## src/rtl/latch_bank_ctrl.sv

```systemverilog
// Write controller for a bank of quad transparent D latches: round-robin
// arbitration between two requesters, then setup -> gate pulse -> hold.
module latch_bank_ctrl #(
    parameter int NBANKS = 4,
    parameter int ABITS  = 2,
    parameter int GW     = 2
) (
    input  logic              clk,
    input  logic              rst_,
    input  logic              req0,
    input  logic [ABITS-1:0]  addr0,
    input  logic [3:0]        data0,
    output logic              ack0,
    input  logic              req1,
    input  logic [ABITS-1:0]  addr1,
    input  logic [3:0]        data1,
    output logic              ack1,
    output logic              err,
    output logic [3:0]        d,
    output logic [NBANKS-1:0] g,
    output logic              busy
);

    localparam int CW = (GW > 1) ? $clog2(GW) : 1;

    typedef enum logic [2:0] {
        S_IDLE,
        S_SETUP,
        S_PULSE,
        S_HOLD,
        S_ERR
    } state_t;

    state_t            state, state_n;
    logic              last, last_n;
    logic              sel, sel_n;
    logic [ABITS-1:0]  cap_addr, cap_addr_n;
    logic [CW-1:0]     cnt, cnt_n;
    logic [3:0]        d_n;
    logic [NBANKS-1:0] g_n;
    logic [NBANKS-1:0] onehot;
    logic              ack0_n, ack1_n, err_n, busy_n;
    logic              win;
    logic [ABITS-1:0]  w_addr;
    logic [3:0]        w_data;

    assign onehot = NBANKS'(1) << cap_addr;

    // On a tie the requester not granted last time wins; last resets to 1
    // so requester 0 takes the first tie.
    assign win    = (req0 && req1) ? !last : req1;
    assign w_addr = win ? addr1 : addr0;
    assign w_data = win ? data1 : data0;

    always_comb begin
        state_n    = state;
        last_n     = last;
        sel_n      = sel;
        cap_addr_n = cap_addr;
        cnt_n      = cnt;
        d_n        = d;
        g_n        = '0;
        ack0_n     = 1'b0;
        ack1_n     = 1'b0;
        err_n      = 1'b0;

        case (state)
            S_IDLE: begin
                if (req0 || req1) begin
                    sel_n      = win;
                    last_n     = win;
                    cap_addr_n = w_addr;
                    if (32'(w_addr) < NBANKS) begin
                        d_n     = w_data;
                        state_n = S_SETUP;
                    end else begin
                        ack0_n  = !win;
                        ack1_n  = win;
                        err_n   = 1'b1;
                        state_n = S_ERR;
                    end
                end
            end
            S_SETUP: begin
                cnt_n   = '0;
                g_n     = onehot;
                state_n = S_PULSE;
            end
            S_PULSE: begin
                if (cnt == CW'(GW - 1)) begin
                    ack0_n  = !sel;
                    ack1_n  = sel;
                    state_n = S_HOLD;
                end else begin
                    cnt_n = cnt + CW'(1);
                    g_n   = onehot;
                end
            end
            S_HOLD:  state_n = S_IDLE;
            S_ERR:   state_n = S_IDLE;
            default: state_n = S_IDLE;
        endcase

        busy_n = (state_n != S_IDLE);
    end

    always_ff @(posedge clk or negedge rst_) begin
        if (!rst_) begin
            state    <= S_IDLE;
            last     <= 1'b1;
            sel      <= 1'b0;
            cap_addr <= '0;
            cnt      <= '0;
            d        <= '0;
            g        <= '0;
            ack0     <= 1'b0;
            ack1     <= 1'b0;
            err      <= 1'b0;
            busy     <= 1'b0;
        end else begin
            state    <= state_n;
            last     <= last_n;
            sel      <= sel_n;
            cap_addr <= cap_addr_n;
            cnt      <= cnt_n;
            d        <= d_n;
            g        <= g_n;
            ack0     <= ack0_n;
            ack1     <= ack1_n;
            err      <= err_n;
            busy     <= busy_n;
        end
    end

endmodule

```

## config.mk

```make
export PLATFORM = asap7
export DESIGN_NAME = latch_bank_ctrl
export DESIGN_NICKNAME = d
export VERILOG_FILES = /design/src/rtl/latch_bank_ctrl.sv
export SDC_FILE = /design/constraint.sdc
export NUM_CORES = 1
export LEC_CHECK = 0
export ABC_AREA = 1
export BUFFER_PORTS_ARGS = -buffer_cell BUFx3_ASAP7_75t_R
export CAP_MARGIN = 20
export CELL_PAD_IN_SITES_DETAIL_PLACEMENT = 1
export CELL_PAD_IN_SITES_GLOBAL_PLACEMENT = 1
export CORE_MARGIN = 1
export CORE_UTILIZATION = 30
export CORNER = WC
export CTS_CLUSTER_DIAMETER = 20
export CTS_CLUSTER_SIZE = 24
export DETAILED_ROUTE_END_ITERATION = 8
export PLACE_DENSITY_LB_ADDON = 0.15
export SYNTH_ARGS = -nofsm -noshare
export SYNTH_HDL_FRONTEND = slang
export SYNTH_SLANG_ARGS = --single-unit
```

## constraint.sdc

```tcl
# times in ps, capacitances in fF
create_clock -name clk -period 630 [get_ports clk]
set_input_delay 31.5 -clock clk [delete_from_list [all_inputs] [get_ports clk]]
set_output_delay 31.5 -clock clk [all_outputs]
set_load 5 [all_outputs]
```

## asap7_excerpts/config.mk

```make
# Some lines of asap7/config.mk
# The design's config.mk overrides what is set with ?=.
export DONT_USE_CELLS          = *x1p*_ASAP7* *xp*_ASAP7*
export DONT_USE_CELLS          += SDF* ICG*
export PLACE_DENSITY ?= 0.60
export MIN_ROUTING_LAYER       ?= M2
export MIN_CLK_ROUTING_LAYER   ?= M4
export MAX_ROUTING_LAYER       ?= M7
```

## asap7_excerpts/tech.lef

```lef
# Some lines of asap7/lef/asap7_tech_1x_201209.lef
LAYER M2
  TYPE ROUTING ;
  DIRECTION HORIZONTAL ;
  WIDTH 0.018 ;
  PITCH 0.045 0.036 ;
END M2
LAYER M3
  TYPE ROUTING ;
  DIRECTION VERTICAL ;
  PITCH 0.036 ;
  WIDTH 0.018 ;
END M3
LAYER M4
  TYPE ROUTING ;
  DIRECTION HORIZONTAL ;
  PITCH 0.048 ;
  WIDTH 0.024 ;
END M4
LAYER M5
  TYPE ROUTING ;
  DIRECTION VERTICAL ;
  PITCH 0.048 ;
  WIDTH 0.024 ;
END M5
LAYER M6
  TYPE ROUTING ;
  DIRECTION HORIZONTAL ;
  PITCH 0.064 ;
  WIDTH 0.032 ;
END M6
LAYER M7
  TYPE ROUTING ;
  DIRECTION VERTICAL ;
  PITCH 0.064 ;
  WIDTH 0.032 ;
  TYPE ROUTING ;
  DIRECTION VERTICAL ;
END M7
# Some lines of asap7/lef/asap7sc7p5t_28_R_1x_220121a.lef
SITE asap7sc7p5t
  CLASS CORE ;
  SIZE 0.054 BY 0.270 ;
END asap7sc7p5t
```

## asap7_excerpts/setRC.tcl

```tcl
# Some lines of asap7/setRC.tcl
# kohm/um and fF/um, for estimates until the routed wires are extracted.
set_layer_rc -layer M2 -resistance 4.62311E-02 -capacitance 1.84542E-01
set_layer_rc -layer M3 -resistance 3.63251E-02 -capacitance 1.53955E-01
set_layer_rc -layer M4 -resistance 2.03083E-02 -capacitance 1.89434E-01
set_layer_rc -layer M5 -resistance 1.93005E-02 -capacitance 1.71593E-01
set_layer_rc -layer M6 -resistance 1.18619E-02 -capacitance 1.76146E-01
set_layer_rc -layer M7 -resistance 1.25311E-02 -capacitance 1.47030E-01
set_wire_rc -signal -resistance 3.23151E-02 -capacitance 1.73323E-01
set_wire_rc -clock -resistance 5.13971E-02 -capacitance 1.44549E-01
```

## asap7_excerpts/cells.lib

```liberty
/* An excerpt, not the whole library; the values are those that the flow read. Cells: for some kinds
   of gate, the type with the most total area after synthesis of run 1. Some cells of the worst
   setup path after layout of run 1 are included. Delay tables are given for some arcs of that path,
   cut to the rows and columns near its slews and loads. Units and nominal conditions, the same in
   each file, are given once. Everything else is left out. */
/* asap7/lib/NLDM/asap7sc7p5t_INVBUF_RVT_SS_nldm_220122.lib.gz */
library (asap7sc7p5t_INVBUF_RVT_SS_nldm_211120) {
  delay_model : table_lookup;
  capacitive_load_unit (1,ff);
  leakage_power_unit : "1pW";
  time_unit : "1ps";
  voltage_unit : "1V";
  nom_temperature : 100;
  nom_voltage : 0.63;
  operating_conditions (PVT_0P63V_100C) {
    process : 1;
    temperature : 100;
    voltage : 0.63;
  }
  lu_table_template (delay_template_7x7_x1) {
    variable_1 : input_net_transition;
    variable_2 : total_output_net_capacitance;
  }
  cell (BUFx2_ASAP7_75t_R) {
    area : 0.0729;
    pin (Y) {
      direction : output;
      function : "A";
      timing () {
        related_pin : "A";
        timing_sense : positive_unate;
        timing_type : combinational;
        cell_rise (delay_template_7x7_x1) {
          index_1 ("10, 20, 40");
          index_2 ("1.44, 2.88");
          values ( \
            "26.3042, 31.6256", \
            "29.897, 35.1704", \
            "36.702, 41.9959" \
          );
        }
      }
    }
    pin (A) {
      direction : input;
      capacitance : 0.5065;
    }
  }
  cell (INVx1_ASAP7_75t_R) {
    area : 0.04374;
    leakage_power () {
      value : 707.158;
    }
    pin (Y) {
      direction : output;
      function : "!A";
    }
    pin (A) {
      direction : input;
      capacitance : 0.578766;
    }
  }
}
/* asap7/lib/NLDM/asap7sc7p5t_OA_RVT_SS_nldm_211120.lib.gz */
library (asap7sc7p5t_OA_RVT_SS_nldm_211120) {
  lu_table_template (delay_template_7x7_x1) {
    variable_1 : input_net_transition;
    variable_2 : total_output_net_capacitance;
  }
  cell (OAI21x1_ASAP7_75t_R) {
    area : 0.11664;
    leakage_power () {
      value : 1909.21;
    }
    pin (Y) {
      direction : output;
      function : "(!A1 * !A2) + (!B)";
      timing () {
        related_pin : "A2";
        timing_sense : negative_unate;
        timing_type : combinational;
        cell_rise (delay_template_7x7_x1) {
          index_1 ("20, 40");
          index_2 ("0.72, 1.44");
          values ( \
            "18.913, 23.5581", \
            "23.016, 28.2691" \
          );
        }
      }
    }
    pin (A1) {
      direction : input;
      capacitance : 1.02824;
    }
    pin (A2) {
      direction : input;
      capacitance : 0.874367;
    }
    pin (B) {
      direction : input;
      capacitance : 1.16756;
    }
  }
}
/* asap7/lib/NLDM/asap7sc7p5t_SEQ_RVT_SS_nldm_220123.lib */
library (asap7sc7p5t_SEQ_RVT_SS_nldm_220123) {
  lu_table_template (delay_template_7x7) {
    variable_1 : input_net_transition;
    variable_2 : total_output_net_capacitance;
  }
  cell (DFFASRHQNx1_ASAP7_75t_R) {
    area : 0.37908;
    leakage_power () {
      value : 4004.39;
    }
    pin (QN) {
      direction : output;
      function : "IQN";
      timing () {
        related_pin : "CLK";
        timing_sense : non_unate;
        timing_type : rising_edge;
        cell_rise (delay_template_7x7) {
          index_1 ("40, 80");
          index_2 ("2.88, 5.76");
          values ( \
            "109.524, 131.846", \
            "120.426, 142.748" \
          );
        }
      }
    }
    pin (CLK) {
      direction : input;
      capacitance : 0.433982;
    }
    pin (D) {
      direction : input;
      capacitance : 0.527811;
    }
    pin (RESETN) {
      direction : input;
      capacitance : 0.704025;
    }
    pin (SETN) {
      direction : input;
      capacitance : 1.02641;
    }
    ff (IQN,IQNN) {
      clear : "!SETN";
      clocked_on : "CLK";
      next_state : "!D";
      preset : "!RESETN";
    }
  }
}
/* asap7/lib/NLDM/asap7sc7p5t_SIMPLE_RVT_SS_nldm_211120.lib.gz */
library (asap7sc7p5t_SIMPLE_RVT_SS_nldm_211120) {
  lu_table_template (delay_template_7x7_x1) {
    variable_1 : input_net_transition;
    variable_2 : total_output_net_capacitance;
  }
  cell (AND3x1_ASAP7_75t_R) {
    area : 0.08748;
    leakage_power () {
      value : 1507.8;
    }
    pin (Y) {
      direction : output;
      function : "(A * B * C)";
    }
    pin (A) {
      direction : input;
      capacitance : 0.548668;
    }
    pin (B) {
      direction : input;
      capacitance : 0.511133;
    }
    pin (C) {
      direction : input;
      capacitance : 0.510343;
    }
  }
  cell (NOR2x1_ASAP7_75t_R) {
    area : 0.08748;
    leakage_power () {
      value : 1352.53;
    }
    pin (Y) {
      direction : output;
      function : "(!A * !B)";
    }
    pin (A) {
      direction : input;
      capacitance : 0.940205;
    }
    pin (B) {
      direction : input;
      capacitance : 0.955654;
    }
  }
  cell (NOR2x2_ASAP7_75t_R) {
    area : 0.1458;
    pin (Y) {
      direction : output;
      function : "(!A * !B)";
      timing () {
        related_pin : "A";
        timing_sense : negative_unate;
        timing_type : combinational;
        cell_rise (delay_template_7x7_x1) {
          index_1 ("40, 80");
          index_2 ("5.76, 11.52, 23.04");
          values ( \
            "37.4009, 55.7783, 92.4394", \
            "45.5612, 66.0357, 102.86" \
          );
        }
      }
    }
    pin (A) {
      direction : input;
      capacitance : 1.81013;
    }
    pin (B) {
      direction : input;
      capacitance : 1.92722;
    }
  }
}
```

# --- Cells and area after synthesis of run 1, for the excerpt's cell types ---
synth_cells_by_type:
  columns: ["cell_type", "n", "total_area_um2"]
  rows:
  - ["DFFASRHQNx1", 18, 6.823]
  - ["OAI21x1", 21, 2.449]
  - ["INVx1", 21, 0.919]
  - ["NOR2x1", 9, 0.787]
  - ["AND3x1", 6, 0.525]
  - ["NOR2x2", 2, 0.292]
  - ["BUFx2", 1, 0.073]
  - ["other types (10)", 14, 1.560]
  - ["total", 92, 13.428]

# --- Slew, load and delay along the final worst setup path of run 1 ---
# Loads are pin plus wire capacitance. Wire resistance can move a delay away from a plain table lookup.
layout_launch:
  path_kind: "flip-flop to flip-flop"
  launch_clock_arrival_ps: 64.5
layout_path_arcs:
  columns: ["cell_type", "pins", "edges", "wire_delay_in_ps", "input_transition_ps", "fanout", "output_load_fF", "cell_delay_ps", "out_arrival_ps"]
  rows:
  - ["DFFASRHQNx1", "CLK->QN", "rise->rise", 0.0, 46.2, 4, 4.63, 124.6, 189.1]
  - ["NAND2x2", "B->Y", "rise->fall", 0.5, 89.1, 7, 8.78, 50.4, 239.9]
  - ["NOR2x2", "A->Y", "fall->rise", 0.9, 64.9, 11, 12.78, 65.3, 306.1]
  - ["OAI21x1", "B->Y", "rise->fall", 1.7, 104.4, 1, 1.04, 33.7, 341.5]
  - ["OAI21x1", "A2->Y", "fall->rise", 0.1, 36.1, 1, 0.61, 21.4, 363.0]
  - ["BUFx2", "A->Y", "rise->rise", 0.0, 26.8, 1, 0.63, 29.2, 392.3]
layout_capture:
  arrival_ps: 392.3
  required_ps: 667.7
  setup_slack_ps: 275.4

==> results.toml, run 1 <==
[synthesis]
synth-simple-area-share_pct = 18.7
synthCells = 92
synthesis.area_per_instance_um2 = 0.146
synthXorXnorAreaFrac_pct = 0
synth_area_leaders = "DFFASRHQNx1_ASAP7_75t_R 51%, OAI21x1_ASAP7_75t_R 18%, INVx1_ASAP7_75t_R 6.8%"
largest_family_of_logic_cells_by_synthesized_area = "compound AO/OA/AOI/OAI gates"
synth-seq-area-share_pct = 50.8
synth_area_leader = "DFFASRHQNx1_ASAP7_75t_R"
synth_top_area_share_pct = 50.8
netlist_area_um2 = 13.4
yosys.cell_types.count = 17
synth_compound_area_share_pct = 20.5
synth_seq_cells = 18
synth_adder_area_share_pct = 0
synth.yosys.warnings = 1

[placement]
place_congestion = 0.488
post_dp_cell_area_um2 = 17.5
place_worst_setup_slack_ps = 290
buffers_added_on_ports = 26
post-dp-hpwl_um = 197

[floorplan]
dieArea_um2 = 75.5
design.portCount = 28
fp-row-count = 24
initial_utilization_pct = 31.2
floorplan.die.width_um = 8.69
die_y_um = 8.69
placeableCoreArea_um2 = 43.0

[clock_tree]
max_clock_buf_depth = 2
clkSinkCount = 18
tritoncts.num_buffers = 3
cts-htree-levels = 1
tritoncts = "done"
postCtsSetupRepairBufs = 0
worstSkewPairLatency_ps = 64
worst_setup_hold_path_clk_slew_ps = 46
clock-root-buffer = "BUFx2_ASAP7_75t_R"

[setup_path]
timing.critical_path.required_ps = 668
crit_path_frequent_cell = "OAI21x1_ASAP7_75t_R"
worst-path-max-fanout = 11
worstPathArrival_ps = 392
critPathKind = "reg2reg"
slowest_delay_ps = 125
setup.worst_path.end_class = "flip-flop"
crit_slowest_cell = "DFFASRHQNx1_ASAP7_75t_R"
cp_cell_sequence = "NAND2x2 > NOR2x2 > OAI21x1 > OAI21x1 > BUFx2"
critPathLaunchType = "flip-flop"

[routing]
post-route-drc-count = 0
dr.pass1.iters = 2
wire_length_on_m4_um = 27
routed_wire_length_per_instance_um = 1.20
routedLengthm2_um = 89
count_of_nets_left_with_antenna_violations_after_detail_routing = 0
postRouteWirelength_um = 237
drt-initial-drc-count = 2
vias = 892
vias_per_cell = 4.51
dr_wl_m3_um = 111
dr.max_layer_used = "M5"

[flow_run]
max_cap_violations = 0

[final_layout]
ff_latch_area_um2 = 6.82
post_layout_instance_area_um2 = 18.7
layout-drive-gt1-share_pct = 33.3
layout-area-overhead-vs-synth_pct = 39.6
fill_cells = 300
final_common_cell = "BUFx3_ASAP7_75t_R"
num_antenna_cells = 0
most-common-layout-cells = "26 x BUFx3_ASAP7_75t_R, 21 x INVx1_ASAP7_75t_R, 21 x OAI21x1_ASAP7_75t_R, 18 x DFFASRHQNx1_ASAP7_75t_R, 18 x TIEHIx1_ASAP7_75t_R"
finalNetCount = 168
area_of_the_multi_input_gates_um2 = 5.26

[global_route]
largest_net_degree_at_the_start_of_global_routing = 19
first_global_vias = 946
global_route.overflow_total = 0
grt_first_pass_wirelength_um = 410
global_route_usage_over_all_layers_pct = 4.32

[timing]
post-route-period-util_pct = 56.3
rsz0062_at_grt = "no"
post-route-min-period_ps = 355
max_freq_mhz = 2820
timing.max_slew.rel_slack_pct = 61.3
worst-slew-pin-transition_ps = 124
setup-tns-final_ps = 0
final.setup_skew_ps = 5.47
hold_viol_final = 0
maxSlewViolCount = 0
setup_viol = 0
finalWorstSetupSlack_ps = 275

[power_and_ir_drop]
power-per-cell-area_nw_per_um2 = 7600
power.static_leakage_nw = 167
ir_drop_uv = 1260

[hold_path]
class_of_the_tightest_hold_or_removal_check = "in2reg"

[status]
status = "finished clean"
==> Yosys cell counts <==
cell,instances
AND2x2_ASAP7_75t_R,1
NOR2x2_ASAP7_75t_R,2
DFFASRHQNx1_ASAP7_75t_R,18
OAI21x1_ASAP7_75t_R,21
OR2x6_ASAP7_75t_R,1
AO21x1_ASAP7_75t_R,1
AO21x2_ASAP7_75t_R,1
BUFx2_ASAP7_75t_R,1
AOI21x1_ASAP7_75t_R,1
NOR2x1_ASAP7_75t_R,9
NAND2x1_ASAP7_75t_R,4
TIEHIx1_ASAP7_75t_R,1
NAND2x2_ASAP7_75t_R,2
AND3x1_ASAP7_75t_R,6
INVx1_ASAP7_75t_R,21
TIELOx1_ASAP7_75t_R,1
BUFx12f_ASAP7_75t_R,1
==> flip-flops by register name, summed over array words and instances (netlist names) <==
signal    count
ack0          1
ack1          1
busy          1
cap_addr      2
cnt           1
d             4
g             4
last          1
sel           1
state         2
==> stage by stage <==
step	instances	utilization, %	power (mW)	hold slack [ps]
floorplan	109	-	0.112	-11.3
global route	198	43.6	0.149	14.6
finish	198	43.6	0.142	16.1
detailed placement	181	40.7	0.126	44.7
CTS	198	43.6	0.144	13.5
global placement	181	40.7	0.125	44.1
==> worst paths after layout <==
kind	to	slack [ps]	depth (start not counted)	start
setup / recovery	d[0]	275	5	state[0]
setup reg to reg	d[0]	275	5	state[0]
hold reg to reg	sel	87	1	sel
min in group asynchronous	ack0	17	3	rst_
hold / removal	d[3]	16	4	data0[3]
max in group asynchronous	last	544	3	rst_
==> cell families (layout without fill, tap and decap cells) <==
group,after synthesis,in the layout
other cells,2,19
compound gates,24,24
simple gates,25,25
flops,18,18
buf+inv,23,64
==> report_power, final <==
group	switching, mW	internal, mW
Sequential	0.00783	0.0418
Clock	0.00758	0.00386
Combinational	0.0470	0.0342
Total	0.0624	0.0799
==> cell type report <==
type / count / share of cell area (%)
multi-input cells: 49 / 28.1
well taps: 48 / 7.46
repair buffers: 40 / 17.6
flip-flops and latches: 18 / 36.4
tie cells: 19 / 4.43
inverters: 21 / 4.90
clock buffers: 3 / 1.17
==> critical path, delay by kind of cell (launching register included) <==
family	cells	cell delay, ps
flops	1	125
simple gates	2	116
compound gates	2	55
buf+inv	1	29
==> what timing repair did <==
action / 4_1_cts / 5_1_grt
gates resized for setup: 0 / 0
hold buffers: 14 / 0
hold endpoints to repair: 24 / 0
==> per-layer routing <==
| layer | global-route usage, % | up-vias |
|---|---|---|
| M7 | 0 | - |
| M6 | 0 | 0 |
| M5 | 1.81 | 0 |
| M4 | 2.86 | 9 |
| M3 | 7.88 | 34 |
| M2 | 8.79 | 471 |
| M1 | - | 378 |
No activity file was read; power rests on OpenSTA's default activity.
==> run 2: changes to the inputs <==
- ABC_AREA: 1 -> 0
- clock period: 630 -> 340 ps (I/O delays scaled with it)
==> run 2 against run 1 <==
  * Clock power grew to 2.6 times the previous value
  * Global-route usage grew 0.14 points
  * Utilization is essentially flat
  * Largest cell class unchanged
==> results.toml, run 2 <==
[timing]
final.setup_skew_ps = 6.37
post-route-min-period_ps = 315
setup_viol = 0
worst-slew-pin-transition_ps = 124
post-route-period-util_pct = 92.5
setup-tns-final_ps = 0
max_freq_mhz = 3180
hold_viol_final = 0
timing.max_slew.rel_slack_pct = 61.4
maxSlewViolCount = 0
rsz0062_at_grt = "no"

[synthesis]
synthXorXnorAreaFrac_pct = 1.32
synthFlopType = "DFFASRHQNx1_ASAP7_75t_R"
largest_family_of_logic_cells_by_synthesized_area = "compound AO/OA/AOI/OAI gates"
synth_area_leader = "DFFASRHQNx1_ASAP7_75t_R"
synth_area_leaders = "DFFASRHQNx1_ASAP7_75t_R 56%, OA22x2_ASAP7_75t_R 7.2%, INVx1_ASAP7_75t_R 5.7%"
synth_async_sr_flop_share_pct = 100
synth-seq-area-share_pct = 56.0
synthesis.area_per_instance_um2 = 0.154
synth_top_area_share_pct = 56.0
ys_top_cells_by_count = "18 x DFFASRHQNx1_ASAP7_75t_R, 16 x INVx1_ASAP7_75t_R, 7 x AO21x1_ASAP7_75t_R, 6 x AND2x2_ASAP7_75t_R, 6 x OA22x2_ASAP7_75t_R"
synth_compound_area_share_pct = 18.6
synthCells = 79
netlist_area_um2 = 12.2
synth.yosys.warnings = 1
synth_seq_cells = 18
synth-simple-area-share_pct = 14.3
yosys.cell_types.count = 22
synth_adder_area_share_pct = 1.08
yosysMostFrequentCell = "DFFASRHQNx1_ASAP7_75t_R"

[setup_path]
critPathLaunchType = "flip-flop"
worst-path-max-fanout = 6
timing.critical_path.required_ps = 381
worstPathArrival_ps = 355
critPathKind = "reg2reg"
setup.worst_path.end_class = "flip-flop"

[final_layout]
layout-area-overhead-vs-synth_pct = 40.2
num_antenna_cells = 0
final_common_cell = "BUFx3_ASAP7_75t_R"
ff_latch_area_um2 = 6.82
area_of_the_multi_input_gates_um2 = 4.29
layout-drive-gt1-share_pct = 43.4
fill_cells = 273
fin_cells = 175
finalNetCount = 146
layout_top_registers = "d (4), g (4)"
final_core_util_pct = 43.5
most-common-layout-cells = "26 x BUFx3_ASAP7_75t_R, 18 x DFFASRHQNx1_ASAP7_75t_R, 18 x TIEHIx1_ASAP7_75t_R, 16 x INVx1_ASAP7_75t_R, 8 x BUFx2_ASAP7_75t_R"
post_layout_instance_area_um2 = 17.1

[floorplan]
design.portCount = 28
placeableCoreArea_um2 = 39.2
floorplan.die.width_um = 8.37
dieArea_um2 = 70.1
initial_utilization_pct = 31.0
fp-row-count = 23
die_y_um = 8.37

[placement]
buffers_added_on_ports = 26
post_dp_cell_area_um2 = 16.4
post-dp-hpwl_um = 184
placed_cells = 167
place_congestion = 0.488

[clock_tree]
max_clock_buf_depth = 2
clock-root-buffer = "BUFx2_ASAP7_75t_R"
worst_setup_hold_path_clk_slew_ps = 50
postCtsHoldBufs = 3
clkSinkCount = 18
worstSkewPairLatency_ps = 67
postCtsSetupRepairBufs = 0
ctsResizeCount = 0
tritoncts.num_buffers = 3
cts-htree-levels = 1
tritoncts = "done"

[routing]
routedLengthm2_um = 78
drt-initial-drc-count = 6
vias_per_cell = 5.02
wire_length_on_m4_um = 19
dr.pass1.iters = 3
postRouteWirelength_um = 231
dr_wl_m3_um = 114
dr.max_layer_used = "M5"
routed_wire_length_per_instance_um = 1.32
count_of_nets_left_with_antenna_violations_after_detail_routing = 0
post-route-drc-count = 0
vias = 878

[hold_path]
class_of_the_tightest_hold_or_removal_check = "in2reg"

[flow_run]
max_cap_violations = 0

[power_and_ir_drop]
power.switching_uw = 93.4
power.static_leakage_nw = 157
internal_power_uw = 152
clkPwrFrac_pct = 12.2
seq_power_share_pct = 37.9
comb_power_share_pct = 49.9
ir_drop_uv = 3360
power-per-cell-area_nw_per_um2 = 14400
sw_frac_of_total_pct = 38.1

[global_route]
global_route_usage_over_all_layers_pct = 4.46
largest_net_degree_at_the_start_of_global_routing = 19
first_global_vias = 863
grt_first_pass_wirelength_um = 380
global_route.overflow_total = 0

[status]
status = "finished clean"
run 2: per-layer routing:
layer	track usage (%)	vias up
M7	0	-
M6	0	0
M5	2.73	0
M4	2.24	16
M3	9.09	39
M2	7.94	490
M1	-	333
run 2: layout make-up:
type / instances / share of cell area, %
clock buffers: 4 / 2.31
inverters: 17 / 4.44
multi-input cells: 40 / 25.1
flip-flops and latches: 18 / 40.0
well taps: 46 / 7.86
tie cells: 19 / 4.87
repair buffers: 31 / 15.5
run 2: logic make-up (layout without fill, tap and decap cells):
kind of cell | Yosys count | after routing
xor+xnor | 1 | 1
buf+inv | 19 | 52
flops | 18 | 18
compound gates | 20 | 20
simple gates | 18 | 18
fa+ha+maj | 1 | 1
other cells | 2 | 19
run 2: power by group through the flow:
stage	sequential, mW	clock [mW]	combinational (mW)
final	0.0930	0.0299	0.122
after global routing	0.0943	0.0320	0.128
after CTS	0.0932	0.0309	0.124
after detailed placement	0.0948	0	0.123
after global placement	0.0944	0	0.121
after floorplan	0.0939	0	0.0941
run 2: through the flow:
step                power [mW]  hold WS (ps)  setup WS (ps)
global placement         0.216          29.7           38.8
CTS                      0.248          1.32           23.3
global route             0.255         0.384           13.8
finish                   0.245          4.03           25.4
detailed placement       0.218          30.0           30.7
floorplan                0.188         -25.8           47.3
run 2: path summary, 6_finish.rpt:
path / end / cells after the start / from / slack, ps
setup / recovery: g[3] / 4 / state[1] / 25
hold / removal: state[0] / 3 / req0 / 4
setup reg to reg: g[3] / 4 / state[1] / 25
hold reg to reg: sel / 1 / sel / 90
max in group asynchronous: last / 4 / rst_ / 249
min in group asynchronous: d[2] / 4 / rst_ / 20
run 2: worst max-delay path: stages, from the launching register on:
cell	delay (ps)
DFFASRHQNx1_ASAP7_75t_R	134
INVx2_ASAP7_75t_R	35
AND3x1_ASAP7_75t_R	42
AO21x1_ASAP7_75t_R	35
AND3x1_ASAP7_75t_R	41
==> run 3: changes to the inputs <==
- CAP_MARGIN: 20 -> not set
- CORE_UTILIZATION: 30 -> 40
==> run 3 against run 2 <==
  * Clock power down 30%
  * Global-route usage up 0.85 points
  * Setup slack better by 25 ps
  * Non-clock buffer count shrank 1
  * Clock skew is 1.2 ps lower
  * Critical path depth unchanged
  * First-iteration DRC count is 83% lower
  * Count of clock-buffer cells in the layout is 1 lower
  * Sequential share of layout area rose by 1.0 points
  * Critical endpoint is now g[1]
  * Largest power group unchanged
==> results.toml, run 3 (synthesis results as in run 2) <==
[routing]
routed_wire_length_per_instance_um = 1.37
vias = 840
routedLengthm2_um = 78
vias_per_cell = 5.03
drt-initial-drc-count = 1
wire_length_on_m4_um = 16
postRouteWirelength_um = 228
post-route-drc-count = 0
count_of_nets_left_with_antenna_violations_after_detail_routing = 0
dr.pass1.iters = 2
dr_wl_m3_um = 111

[power_and_ir_drop]
power-per-cell-area_nw_per_um2 = 14300
comb_power_share_pct = 52.5
seq_power_share_pct = 38.7
internal_power_uw = 145
power.switching_uw = 92.3
sw_frac_of_total_pct = 38.9
clkPwrFrac_pct = 8.8
ir_drop_uv = 6270
power.static_leakage_nw = 153

[timing]
max_freq_mhz = 3460
maxSlewViolCount = 0
worst-slew-pin-transition_ps = 125
hold_viol_final = 0
setup_viol = 0
final.hold.worst_slack_ps = 2.28
post-route-period-util_pct = 85.1
setup-tns-final_ps = 0
timing.max_slew.rel_slack_pct = 60.8
final.setup_skew_ps = 5.19
rsz0062_at_grt = "no"
post-route-min-period_ps = 289

[floorplan]
design.portCount = 28
initial_utilization_pct = 41.3
fp-row-count = 20
floorplan.die.width_um = 7.52
die_y_um = 7.52
placeableCoreArea_um2 = 29.5
dieArea_um2 = 56.5

[placement]
buffers_added_on_ports = 26
post_dp_cell_area_um2 = 16.3
placed_cells = 162
post-dp-hpwl_um = 183
place_congestion = 0.458

[setup_path]
critPathKind = "reg2reg"
worst-r2r-setup-slack_ps = 51
cp_cell_sequence = "INVx2 > AND3x1 > AO21x1 > AND3x1"
setup.worst_path.start = "state[1]"
timing.critical_path.required_ps = 379
crit_slowest_cell = "DFFASRHQNx1_ASAP7_75t_R"
crit_path_end = "g[1]"
slowest_delay_ps = 116
worst-path-max-fanout = 4
crit_path_frequent_cell = "AND3x1_ASAP7_75t_R"
reg2reg_from = "state[1]"
reg2regPathDepth = 4
worstPathArrival_ps = 328
critPathLaunchType = "flip-flop"
regToRegEndpoint = "g[1]"
setup.worst_path.end_class = "flip-flop"

[final_layout]
finalNetCount = 145
layout_top_registers = "d (4), g (4)"
fin_cells = 167
layout-drive-gt1-share_pct = 42.5
final_common_cell = "BUFx3_ASAP7_75t_R"
layout-area-overhead-vs-synth_pct = 36.8
post_layout_instance_area_um2 = 16.7
num_antenna_cells = 0
most-common-layout-cells = "26 x BUFx3_ASAP7_75t_R, 18 x DFFASRHQNx1_ASAP7_75t_R, 18 x TIEHIx1_ASAP7_75t_R, 16 x INVx1_ASAP7_75t_R"
final_core_util_pct = 56.5

[clock_tree]
clock-root-buffer = "BUFx2_ASAP7_75t_R"
worstSkewPairLatency_ps = 65
tritoncts = "done"
clkSinkCount = 18
postCtsSetupRepairBufs = 0
max_clock_buf_depth = 2
worst_setup_hold_path_clk_slew_ps = 44
ctsResizeCount = 0
cts-htree-levels = 1
postCtsHoldBufs = 2
tritoncts.num_buffers = 3

[global_route]
global_route_usage_over_all_layers_pct = 5.30
largest_net_degree_at_the_start_of_global_routing = 19
grt_use_m3_pct = 10.2
grt_first_pass_wirelength_um = 380
global_route.usage.m4_pct = 1.87
first_global_vias = 895
top_usage_layer = "M2"
m2_grt_util_pct = 10.6
global_route.overflow_total = 0

[hold_path]
class_of_the_tightest_hold_or_removal_check = "in2async"

[flow_run]
max_cap_violations = 0

[status]
status = "finished clean"
-- run 3: cell count changes in the layout (fill, tap and decap cells not counted) --
cell / change
BUFx2_ASAP7_75t_R: -1
BUFx8_ASAP7_75t_R: -1
-- run 3: layout make-up --
| type | instances | area (µm²) |
|---|---|---|
| Fill cell | 226 | 12.8 |
| Sequential cell | 18 | 6.82 |
| Multi-Input combinational cell | 40 | 4.29 |
| Timing Repair Buffer | 30 | 2.57 |
| Tap cell | 40 | 1.17 |
| Tie cell | 19 | 0.831 |
| Inverter | 17 | 0.758 |
| Clock buffer | 3 | 0.219 |
-- run 3: worst max-delay path: cells and delay by family, from the launching register on --
kind	cells	cell delay, ps
AND/OR/NAND/NOR	2	82
flip-flops	1	116
buffers and inverters	1	30
AO/OA/AOI/OAI	1	36
-- run 3: power by group through the flow --
stage / logic, mW / clock network [mW] / registers [mW]
2_1_floorplan: 0.0941 / 0 / 0.0939
3_3_place_gp: 0.124 / 0 / 0.0929
3_5_place_dp: 0.125 / 0 / 0.0937
4_1_cts: 0.126 / 0.0218 / 0.0922
5_1_grt: 0.131 / 0.0232 / 0.0930
6_report: 0.125 / 0.0208 / 0.0918
-- run 3: worst min path at each step --
stage                         from    to  slack (ps)
after global routing      data0[2]  d[2]           1
final                         rst_  d[1]           2
after global placement        rst_  d[1]          29
after floorplan               rst_  last         -26
after detailed placement      rst_  d[1]          30
after CTS                     rst_  d[1]           1
-- run 3: through the flow --
stage / setup slack (ps) / power, mW
floorplan: 47.3 / 0.188
global placement: 61.2 / 0.217
detailed placement: 55.3 / 0.219
CTS: 50.7 / 0.240
global route: 43.6 / 0.247
finish: 50.7 / 0.237
-- run 3: routing by layer --
metal	vias to the layer above	share of wire [%]
M7	-	0
M6	0	0
M5	0	9.2
M4	22	7.0
M3	37	49
M2	451	34
M1	330	-
